**config.mk**
```make
export PLATFORM = asap7
export DESIGN_NAME = thread_scheduler
export DESIGN_NICKNAME = d
export VERILOG_FILES = /design/src/rtl/thread_scheduler.sv
export SDC_FILE = /design/constraint.sdc
export NUM_CORES = 1
export LEC_CHECK = 0
export BUFFER_PORTS_ARGS = -buffer_cell BUFx2_ASAP7_75t_R
export CORE_MARGIN = 1
export CORE_UTILIZATION = 24
export CORNER = TC
export DETAILED_ROUTE_END_ITERATION = 8
export HOLD_SLACK_MARGIN = 6.0
export SLEW_MARGIN = 20
export SYNTH_ARGS = -nofsm -noshare
export SYNTH_HDL_FRONTEND = slang
export SYNTH_SLANG_ARGS = --single-unit
```
**constraint.sdc**
```tcl
# times in ps, capacitances in fF
create_clock -name clk -period 324 [get_ports clk]
set_input_delay 48.6 -clock clk [delete_from_list [all_inputs] [get_ports clk]]
set_output_delay 48.6 -clock clk [all_outputs]
set_load 2 [all_outputs]
```
**src/rtl/thread_scheduler.sv**
```systemverilog
// Two-thread fine-grained scheduler: IDLE -> SWITCH (flush pulse) -> RUN, switch on block/disable.
// Define THREAD_QUANTUM_EN to add time-sliced preemption after QUANTUM unstalled RUN cycles.
module thread_scheduler #(
  parameter int QUANTUM = 16
) (
  input  logic       clk,
  input  logic       rst,
  input  logic [1:0] thread_en,
  input  logic       i_block_valid,
  input  logic       i_block_tid,
  input  logic       i_unblock_valid,
  input  logic       i_unblock_tid,
  input  logic       i_stall,
  output logic       o_thread_id,
  output logic       o_thread_valid,
  output logic       o_switch,
  output logic [1:0] o_blocked
);

  typedef enum logic [1:0] {IDLE, SWITCH, RUN} state_t;

  state_t     state_q, state_d;
  logic       tid_q, tid_d;
  logic       last_q, last_d;
  logic [1:0] blocked_q, blocked_d;
  logic       valid_q, switch_q;
  logic [1:0] runnable;
  logic       cur_out;

`ifdef THREAD_QUANTUM_EN
  localparam int CW = $clog2(QUANTUM);
  logic [CW-1:0] cnt_q, cnt_d;
`else
  logic unused_stall;
  assign unused_stall = i_stall;
`endif

  // Decisions use the registered flags, so a same-cycle unblock is not yet visible.
  assign runnable = thread_en & ~blocked_q;

  always_comb begin
    for (int t = 0; t < 2; t++) begin
      blocked_d[t] = blocked_q[t];
      if (i_block_valid && (i_block_tid == 1'(t)))     blocked_d[t] = 1'b1;
      if (i_unblock_valid && (i_unblock_tid == 1'(t))) blocked_d[t] = 1'b0;
    end
  end

  always_comb begin
    state_d = state_q;
    tid_d   = tid_q;
    last_d  = last_q;
    cur_out = 1'b0;
`ifdef THREAD_QUANTUM_EN
    cnt_d   = cnt_q;
`endif
    case (state_q)
      IDLE: begin
        if (|runnable) begin
          state_d = SWITCH;
          tid_d   = runnable[~last_q] ? ~last_q : last_q;
        end
      end
      SWITCH: begin
        state_d = RUN;
`ifdef THREAD_QUANTUM_EN
        cnt_d   = '0;
`endif
      end
      RUN: begin
        last_d  = tid_q;
        // A thread blocked while its SWITCH was in flight is also evicted here.
        cur_out = (i_block_valid && (i_block_tid == tid_q)) || !runnable[tid_q];
        if (cur_out) begin
          if (runnable[~tid_q]) begin
            state_d = SWITCH;
            tid_d   = ~tid_q;
          end else begin
            state_d = IDLE;
          end
        end
`ifdef THREAD_QUANTUM_EN
        else if (!i_stall) begin
          if (cnt_q == CW'(QUANTUM - 1)) begin
            if (runnable[~tid_q]) begin
              state_d = SWITCH;
              tid_d   = ~tid_q;
            end
          end else begin
            cnt_d = cnt_q + 1'b1;
          end
        end
`endif
      end
      default: state_d = IDLE;
    endcase
  end

  always_ff @(posedge clk) begin
    if (rst) begin
      state_q   <= IDLE;
      tid_q     <= 1'b0;
      last_q    <= 1'b1;
      blocked_q <= 2'b00;
      valid_q   <= 1'b0;
      switch_q  <= 1'b0;
`ifdef THREAD_QUANTUM_EN
      cnt_q     <= '0;
`endif
    end else begin
      state_q   <= state_d;
      tid_q     <= tid_d;
      last_q    <= last_d;
      blocked_q <= blocked_d;
      valid_q   <= (state_d == RUN);
      switch_q  <= (state_d == SWITCH);
`ifdef THREAD_QUANTUM_EN
      cnt_q     <= cnt_d;
`endif
    end
  end

  assign o_thread_id    = tid_q;
  assign o_thread_valid = valid_q;
  assign o_switch       = switch_q;
  assign o_blocked      = blocked_q;

endmodule
```
**Word-level counts from Yosys, hierarchy flattened**

Cells that the tools add are included.

- Flip-flop bits (word level): 8
- RAM bits: 0
- Bits in read-only memories: 0
- Bits in latches: 0
- Output and inout port bits: 5
- Memories kept: 0

- Reduce and logical (&&, ||, !) cells: 13
- Shift-type cells: 0
- Bitwise logic cells: 6
- Div/mod/pow operators: 0
- Muxes and demuxes: 15
- Order comparisons: 3
- Add/subtract/negate cells: 0
- Eq/ne operators: 8
- Multiply operators: 0

Operators with widths:

| kind | number |
|---|---|
| 1-bit 2-to-1 mux | 11 |
| 1-bit by 2-bit < comparator with 1-bit output, second input constant | 3 |
| 2-bit != test, second input constant | 3 |
| 2-bit one-hot mux with 3 select lines | 1 |
| 2-bit OR reduction | 3 |
| 1-bit logical AND | 5 |
| 2-bit by 1-bit == test with 1-bit output, second input constant | 2 |
| 2-bit == test, second input constant | 2 |
| 2-bit 2-to-1 mux | 2 |
| 1-bit inverter | 4 |
| 4-bit AND reduction | 1 |
| 2-bit bitwise AND | 1 |
| 2-bit zero test | 1 |
| 2-bit inverter | 1 |
| 1-bit one-hot mux with 2 select lines | 1 |
| 2-bit nonzero test | 1 |
| 1-bit == test | 1 |
| 1-bit zero test | 1 |
| 1-bit logical OR | 1 |

**Longest topological paths before layout**

Gate-level depths: netlist of the first run.

- Depth in word-level cells: 9
- Depth in mapped cells: 5
- Mapped depth without buffers: 5

**Least setup slack after synthesis of the first run**

OpenSTA, ideal clock, no wires.

- Kind: reg-to-reg
- Start: reg blocked_q[0], in the netlist o_blocked[0]
- End: reg tid_q, in the netlist o_thread_id
- Arrival: 214.2 ps
- Library setup time: 5.7 ps
- Required time: 318.3 ps
- Slack: 104.1 ps
- Period minus slack after synthesis: 219.9 ps
- Cell stages (with the launch flop): 6
- Cell sequence: DFFHQNx1 > AND2x4 > OA211x2 > OA211x2 > OA211x2 > AO21x2

- Longest elaborated chain between the ends: 8
- Elaborated cells on any way between the ends: 18
- Classes of those cells: 3 x eq/ne; 9 x mux; 2 x bitwise; 4 x reduce/logical

Ends and longest elaborated chain:

| item | RTL line | source |
|---|---|---|
| start, declared | 25 | `logic [1:0] blocked_q, blocked_d;` |
| start signal, assigned | 114 | `blocked_q <= blocked_d;` |
| 2-bit inverter * | 39 | `assign runnable = thread_en & ~blocked_q;` |
| 2-bit bitwise AND * | 39 |  |
| 1-bit 2-to-1 mux (implied by the code) (2 in series) | 73 | `cur_out = (i_block_valid && (i_block_tid == tid_q)) \|\| !runnable[tid_q];` |
| 1-bit zero test | 73 |  |
| 1-bit logical OR | 73 |  |
| 2-bit != test (no source line) | n/a |  |
| 4-bit AND reduction (no source line) | n/a |  |
| end signal, assigned | 112 | `tid_q <= tid_d;` |
| end, declared | 23 | `logic tid_q, tid_d;` |

Every way passes the cells marked *; elsewhere a longest branch is shown, timed or not. The select of a mux whose other input is x is not followed.
A chain may end at the register's enable or synchronous reset.

**Worst setup path in the final report of the first run**

Same ends and word-level chain as after synthesis.

==> results of run 1 <==
cell usage in the layout (no fill, tap or decap), drive strengths merged:
cell type  Yosys  final
OA211          5      5
AND4           1      1
AO221          2      2
AND3           1      1
BUF            0     15
NAND2          2      2
INV           11     11
AND2           3      3
NOR2           2      2
AO21           4      4
OAI21          1      1
AOI21          1      1
OR3            3      3
DFFHQN         6      6
kinds of logic after synthesis:
kind of cell,count (synthesis)
buffers and inverters,11
and+or+nand+nor,12
DFF,6
AOI/OAI and AO/OA,13
critical path: stages, from the launching register on:
cell and delay [ps]:
DFFHQNx1 63, AND2x4 30, OA211x2 35, OA211x2 38, OA211x2 34, AO21x2 26
cell usage after synthesis:
cell type and number:
AND2x2 2, AND2x4 1, AND3x1 1, AND4x1 1, AO21x1 3, AO21x2 1
AO221x1 2, AOI21x1 1, DFFHQNx1 6, INVx1 9, INVx2 2, NAND2x1 2
NOR2x1 2, OA211x2 5, OAI21x1 1, OR3x1 3
layout make-up:
class	instances	area (um^2)
fillers	113	12.2
multi-input cells	25	2.60
flip-flops and latches	6	1.75
well taps	32	0.933
repair buffers	12	0.875
inverters	11	0.510
clock buffers	3	0.219
metal layers:
| metal | part of all wire [%] | vias to the layer above | global-route usage (%) | wire length, um |
|---|---|---|---|---|
| M6 | 0 | 0 | 0 | 0 |
| M3 | 40 | 35 | 5.36 | 39 |
| M2 | 35 | 207 | 6.00 | 34 |
| M4 | 10 | 12 | 1.20 | 10 |
| M5 | 12 | 0 | 4.61 | 12 |
| M7 | 0 | - | 0 | 0 |
| M1 | - | 173 | - | - |
final timing paths:
kind	from	endpoint	slack, ps	cells after the start
max	o_blocked[0]	o_thread_id	95	5
min reg2reg	o_blocked[1]	o_blocked[1]	84	2
min	rst	last_q	40	2
max reg2reg	o_blocked[0]	o_thread_id	95	5
where the power goes:
part	internal (mW)	switching, mW	total, mW
Sequential	0.0252	0.00223	0.0274
Combinational	0.00888	0.00803	0.0169
Clock	0.00938	0.00784	0.0172
Total	0.0434	0.0181	0.0616
registers in the layout, indices dropped and copies added, names as in the netlist:
register        flops
o_blocked           2
last_q              1
o_switch            1
o_thread_id         1
o_thread_valid      1
==> impl_metrics.tcl, run 1 <==
set metrics [dict create \
    startpoint_type "flop" \
    status "finished, final reports clean" \
    fmax_mhz 4360 \
    cts_root_buf "BUFx2" \
    vias 427 \
    synthAdderAreaFrac_pct 0 \
    post-dp-hpwl_um 82.8 \
    rows 16 \
    cp.arrival_ps 261 \
    cts_made_buffers 3 \
    diodes 0 \
    min_path_type "input port to flop" \
    cts_max_level 1 \
    yosysSeqAreaShare_pct 36.0 \
    fin_util_pct 36.0 \
    dr.pass1.iters 2 \
    power_uw 61.6 \
    hold_violations 0 \
    clock_sinks 6 \
    drtIter0Drc 8 \
    fin_crit_sh_pct 70.8 \
    vdd_drop_max_mv 1.64 \
    portBuffers 12 \
    crit_fanout 4 \
    synth_compound_area_share_pct 30.3 \
    crit_required_ps 355 \
    synth_nets 51 \
    finalSetupTns_ps 0 \
    endpoint_kind "flop" \
    grt_setup_unrepaired "false" \
    slew_headroom_pct 85.9 \
    netlist_top_cells_area "DFFHQNx1 36%, OA211x2 12%, INVx1 8.1%, AO221x1 6.0%, AO21x1 5.4%" \
    synth.distinct_cells 16 \
    cts.repair.resized 0 \
    grt_usage_pct 3.39 \
    fin_cells 89 \
    final_area_um2 6.88 \
    die-height_um 6.50 \
    die_w_um 6.50 \
    yosys_warnings 1 \
    cts_tree "built" \
    viasPerCell 4.80 \
    yosys.area.top_type "DFFHQNx1" \
    gr-total-overflow 0 \
    grt_max_degree 6 \
    dp.cells 86 \
    grt_pass1_wl_um 167 \
    grt_pass1_vias 426 \
    layout_setup_ws_ps 94.7 \
    pre_cts_ws_ps 98.1 \
    wl_um 97 \
    initial_core_util_pct 25.4 \
    placed_cell_area_um2 6.66 \
    ys_ff_latch 6 \
    skew_ps 1.89 \
    synthXorXnorAreaFrac_pct 0 \
    area_growth_pct 41.7 \
    netlist_area_um2 4.86 \
    hold_buffers 0 \
    whs_ps 40.2 \
    clk_latency_ps 36 \
    worst_pin_slew_ps 45.2 \
    yosys.area.top_type_share_pct 36.0 \
    io_pins 14 \
    synth_comb_area_leader "compound AO/OA/AOI/OAI gates" \
    power_density_nw_per_um2 8950 \
    cap_violations 0 \
    min_period_ps 229 \
    path_class "flop to flop" \
    drv_slew 0 \
    drt-wirelength-per-cell_um 1.09 \
    netlist_instances 42 \
    synth-simple-area-share_pct 23.1 \
    routabilityCongestion 0.457 \
    power_leakage_nw 5.21 \
    drive_gt1_share_pct 45.6 \
    drc_errors 0 \
    die_area_um2 42.2 \
    drtAntennaViolNets 0 \
    postCtsSetupRepairBufs 0 \
    syn_area_per_cell_um2 0.116 \
    num-nets-final 68 \
    path_clk_slew_ps 13 \
    finalSetupViolCount 0 \
    core_area_um2 19.1 \
    clock_path_buffers 2 \
]
Power figures use the tool's default switching activity.
==> inputs of run 2 (changes only) <==
- clock period: 324 -> 223 ps (I/O delays scaled with it)
==> run 2 against run 1 <==
Effect of this change: design area increased by 2.5%; largest power group unchanged; count of clock-buffer cells in the layout is the same; worst hold slack worse by 15 ps; critical path depth stayed put; register-to-register slack got worse by 90 ps; sequential power is 45% higher; sequential cell count did not move; critical path type unchanged; highest routed layer unchanged; global-route usage down 0.069 points; clock skew decreased by 0.059 ps; via count rose by 3.5%; final cell count up 2.2%; largest cell class unchanged; worst setup slack got worse by 90 ps.
==> impl_metrics.tcl, run 2 (synthesis gave the netlist of run 1 again) <==
set metrics [dict create \
    crit_path_frequent_cell "OA211x2" \
    use_m3_pct 5.74 \
    drv_slew 0 \
    hold_buffers 0 \
    min_period_ps 218 \
    fmax_mhz 4590 \
    routabilityCongestion 0.457 \
    cts_tree "built" \
    endpoint_kind "flop" \
    dr.pass1.iters 2 \
    crit_required_ps 254 \
    grt_use_m2_pct 5.92 \
    cts_max_level 1 \
    layout_common_cells "15 x BUFx2, 9 x INVx1, 6 x DFFHQNx1, 5 x OA211x2" \
    skew_ps 1.83 \
    crit_chain "AND2x4 > OA211x2 > OA211x2 > OA211x2 > AO21x2" \
    cp.arrival_ps 249 \
    io_pins 14 \
    area_growth_pct 45.3 \
    grt_pass1_wl_um 171 \
    hold_violations 0 \
    path_clk_slew_ps 13 \
    status "finished, final reports clean" \
    vdd_drop_max_mv 3.62 \
    grt_util_m4_pct 1.30 \
    layout_commonest_cell "BUFx2" \
    cts_made_buffers 3 \
    rows 16 \
    grt_setup_unrepaired "false" \
    cts.repair.resized 0 \
    clk_latency_ps 36 \
    crit_fanout 4 \
    finalSetupViolCount 0 \
    die_w_um 6.50 \
    cap_violations 0 \
    core_area_um2 19.1 \
    post-dp-hpwl_um 82.5 \
    busiest_layer "M2" \
    diodes 0 \
    whs_ps 25.6 \
    grt_usage_pct 3.32 \
    finalSetupTns_ps 0 \
    die-height_um 6.50 \
    grt_max_degree 6 \
    min_path_type "input port to flop" \
    crit_path_top_delay_cell "DFFHQNx1" \
    clock_path_buffers 2 \
    multiInputGateArea_um2 2.60 \
    vias 442 \
    layout_setup_ws_ps 5.07 \
    fin_util_pct 36.9 \
    drive_gt1_share_pct 47.5 \
    power_density_nw_per_um2 12800 \
    wl_um 94 \
    grt_pass1_vias 461 \
    startpoint_type "flop" \
    cts_root_buf "BUFx2" \
    filler_cell_count 114 \
    fin_crit_sh_pct 97.7 \
    gr-total-overflow 0 \
    die_area_um2 42.2 \
    initial_core_util_pct 25.4 \
    drtIter0Drc 4 \
    portBuffers 12 \
    ff_latch_area_um2 1.75 \
    cpPeakStageDelay_ps 55 \
    clock_sinks 6 \
    num-nets-final 70 \
    worst_pin_slew_ps 44.3 \
    path_class "flop to flop" \
    drc_errors 0 \
    viasPerCell 4.86 \
    power_leakage_nw 5.51 \
    drt-wirelength-per-cell_um 1.03 \
    pre_cts_ws_ps 7.14 \
    drtAntennaViolNets 0 \
    largest_reg_flops 2 \
    slew_headroom_pct 86.1 \
    power_uw 90.4 \
]
run 2: cell count changes in the layout (fill, tap and decap cells not counted):
cell   change
BUFx3      +2
run 2: report_power, final:
group | leakage [nW] | switching [mW] | internal, mW | total [mW]
clock network | 0.205 | 0.0108 | 0.0136 | 0.0244
registers | 1.34 | 0.00294 | 0.0366 | 0.0396
logic | 3.97 | 0.0122 | 0.0142 | 0.0264
run 2: layout make-up:
type	instances	share of cell area (%)
Sequential cell	6	24.8
Multi-Input combinational cell	25	36.8
Clock buffer	3	3.10
Tap cell	32	13.2
Inverter	11	7.23
Timing Repair Buffer	14	14.9
run 2: metal layers:
metal | vias up | share of wire [%] | wire length [um]
M1 | 177 | - | -
M2 | 224 | 38 | 36
M3 | 29 | 43 | 40
M4 | 12 | 6.4 | 6
M5 | 0 | 12 | 11
M6 | 0 | 0 | 0
M7 | - | 0 | 0
run 2: repair_timing:
| action | 4_1_cts | 5_1_grt |
|---|---|---|
| setup buffers | 0 | 0 |
| endpoints found under the setup margin | 0 | 1 |
| hold endpoints to repair | 0 | 0 |
run 2: through the flow:
stage | cell area [um^2] | cells
6_report | 7.06 | 91
2_1_floorplan | 4.86 | 42
3_5_place_dp | 6.84 | 88
3_3_place_gp | 6.84 | 88
4_1_cts | 7.06 | 91
5_1_grt | 7.06 | 91
run 2: path summary, 6_finish.rpt:
kind	from	end	slack, ps	depth (start not counted)
max	o_blocked[0]	o_thread_id	5	5
min	rst	last_q	26	2
max reg2reg	o_blocked[0]	o_thread_id	5	5
min reg2reg	o_blocked[1]	o_blocked[1]	84	2
run 2: worst max-delay path: cells and delay by family, from the launching register on:
| kind | cells | cell delay (ps) |
|---|---|---|
| AO/OA/AOI/OAI | 4 | 132 |
| flip-flops | 1 | 55 |
| AND/OR/NAND/NOR | 1 | 25 |
==> inputs of run 3 (changes only) <==
- PLACE_DENSITY: default -> 0.57
==> run 3 against run 2 <==
Effect of this change: fmax is 0.91% lower; critical path type unchanged; clock power is essentially flat; first-iteration DRC count down 25%; critical path depth unchanged; worst setup slack lost 2.0 ps.
==> impl_metrics.tcl, run 3 (synthesis gave the netlist of run 1 again) <==
set metrics [dict create \
    power_leakage_nw 5.51 \
    drtAntennaViolNets 0 \
    fmax_mhz 4550 \
    skew_ps 1.71 \
    post-dp-hpwl_um 81.3 \
    cap_violations 0 \
    layout_common_cells "15 x BUFx2, 9 x INVx1, 6 x DFFHQNx1, 5 x OA211x2" \
    grt_max_degree 6 \
    ff_latch_area_um2 1.75 \
    core_area_um2 19.1 \
    cts_made_buffers 3 \
    cts_max_level 1 \
    wl_m3_um 42 \
    drtIter0Drc 3 \
    cts_root_buf "BUFx2" \
    cts.repair.resized 0 \
    status "finished, final reports clean" \
    grt_pass1_vias 445 \
    crit_required_ps 254 \
    finalSetupViolCount 0 \
    path_class "flop to flop" \
    power_density_nw_per_um2 12800 \
    grt_usage_pct 3.28 \
    pre_cts_ws_ps 7.76 \
    die_area_um2 42.2 \
    m2Wirelength_um 36 \
    slew_headroom_pct 85.9 \
    min_period_ps 220 \
    die_w_um 6.50 \
    hold_buffers 0 \
    clock_path_buffers 2 \
    dr.pass1.iters 2 \
    hold_violations 0 \
    diodes 0 \
    layout_setup_ws_ps 3.08 \
    power_uw 90.5 \
    dp.cells 88 \
    fin_crit_sh_pct 98.6 \
    num-nets-final 70 \
    rows 16 \
    clock_sinks 6 \
    filler_cell_count 107 \
    crit_fanout 4 \
    wl_um 99 \
    vdd_drop_max_mv 2.42 \
    layout_commonest_cell "BUFx2" \
    cp.arrival_ps 251 \
    vias 466 \
    portBuffers 12 \
    clk_latency_ps 36 \
    top_layer "M5" \
    fin_cells 91 \
    area_growth_pct 45.3 \
    finalSetupTns_ps 0 \
    initial_core_util_pct 25.4 \
    wl_m4_um 7 \
    grt_setup_unrepaired "false" \
    grt_pass1_wl_um 161 \
    drive_gt1_share_pct 47.5 \
    startpoint_type "flop" \
    viasPerCell 5.12 \
    worst_pin_slew_ps 45.2 \
    gr-total-overflow 0 \
    postCtsSetupRepairBufs 0 \
    drv_slew 0 \
    path_clk_slew_ps 13 \
    endpoint_kind "flop" \
    drt-wirelength-per-cell_um 1.09 \
    io_pins 14 \
    cts_tree "built" \
    multiInputGateArea_um2 2.60 \
    routabilityCongestion 0.476 \
    min_path_type "input port to flop" \
    die-height_um 6.50 \
    fin_util_pct 36.9 \
    largest_reg_flops 2 \
    drc_errors 0 \
]
run 3: cell counts in the layout (fill, tap and decap cells not counted):
Identical to the previous run, type by type.
run 3: metal layers:
layer | GRT usage [%] | up-vias
M7 | 0 | -
M6 | 0 | 0
M5 | 3.89 | 0
M4 | 1.80 | 14
M3 | 5.21 | 36
M2 | 5.76 | 239
M1 | - | 177
run 3: final cells by class:
class,instances,area share [%]
sequential,6,24.8
timing repair buffer,14,14.9
clock buffer,3,3.10
inverter,11,7.23
multi-input combinational,25,36.8
tap,32,13.2
run 3: report_power, final:
group / total [mW] / leakage, nW / internal (mW) / switching, mW
clock: 0.0245 / 0.205 / 0.0136 / 0.0109
combinational: 0.0264 / 3.97 / 0.0142 / 0.0122
sequential: 0.0397 / 1.34 / 0.0366 / 0.00305
total: 0.0905 / 5.51 / 0.0645 / 0.0261
run 3: critical path: stages, from the launching register on:
cell      delay [ps]
DFFHQNx1          56
AND2x4            27
OA211x2           34
OA211x2           38
OA211x2           34
AO21x2            25
run 3: metrics by stage:
stage | hold WS [ps] | area [um^2]
global route | 25.5 | 7.06
global placement | 64.0 | 6.84
finish | 26.5 | 7.06
detailed placement | 64.7 | 6.84
floorplan | 39.2 | 4.86
CTS | 25.8 | 7.06
run 3: final timing paths:
path	from	to	slack [ps]	cells past startpoint
worst max-delay path	o_blocked[0]	o_thread_id	3	5
worst max register to register	o_blocked[0]	o_thread_id	3	5
worst min-delay path	rst	last_q	27	2
worst min register to register	last_q	last_q	85	3
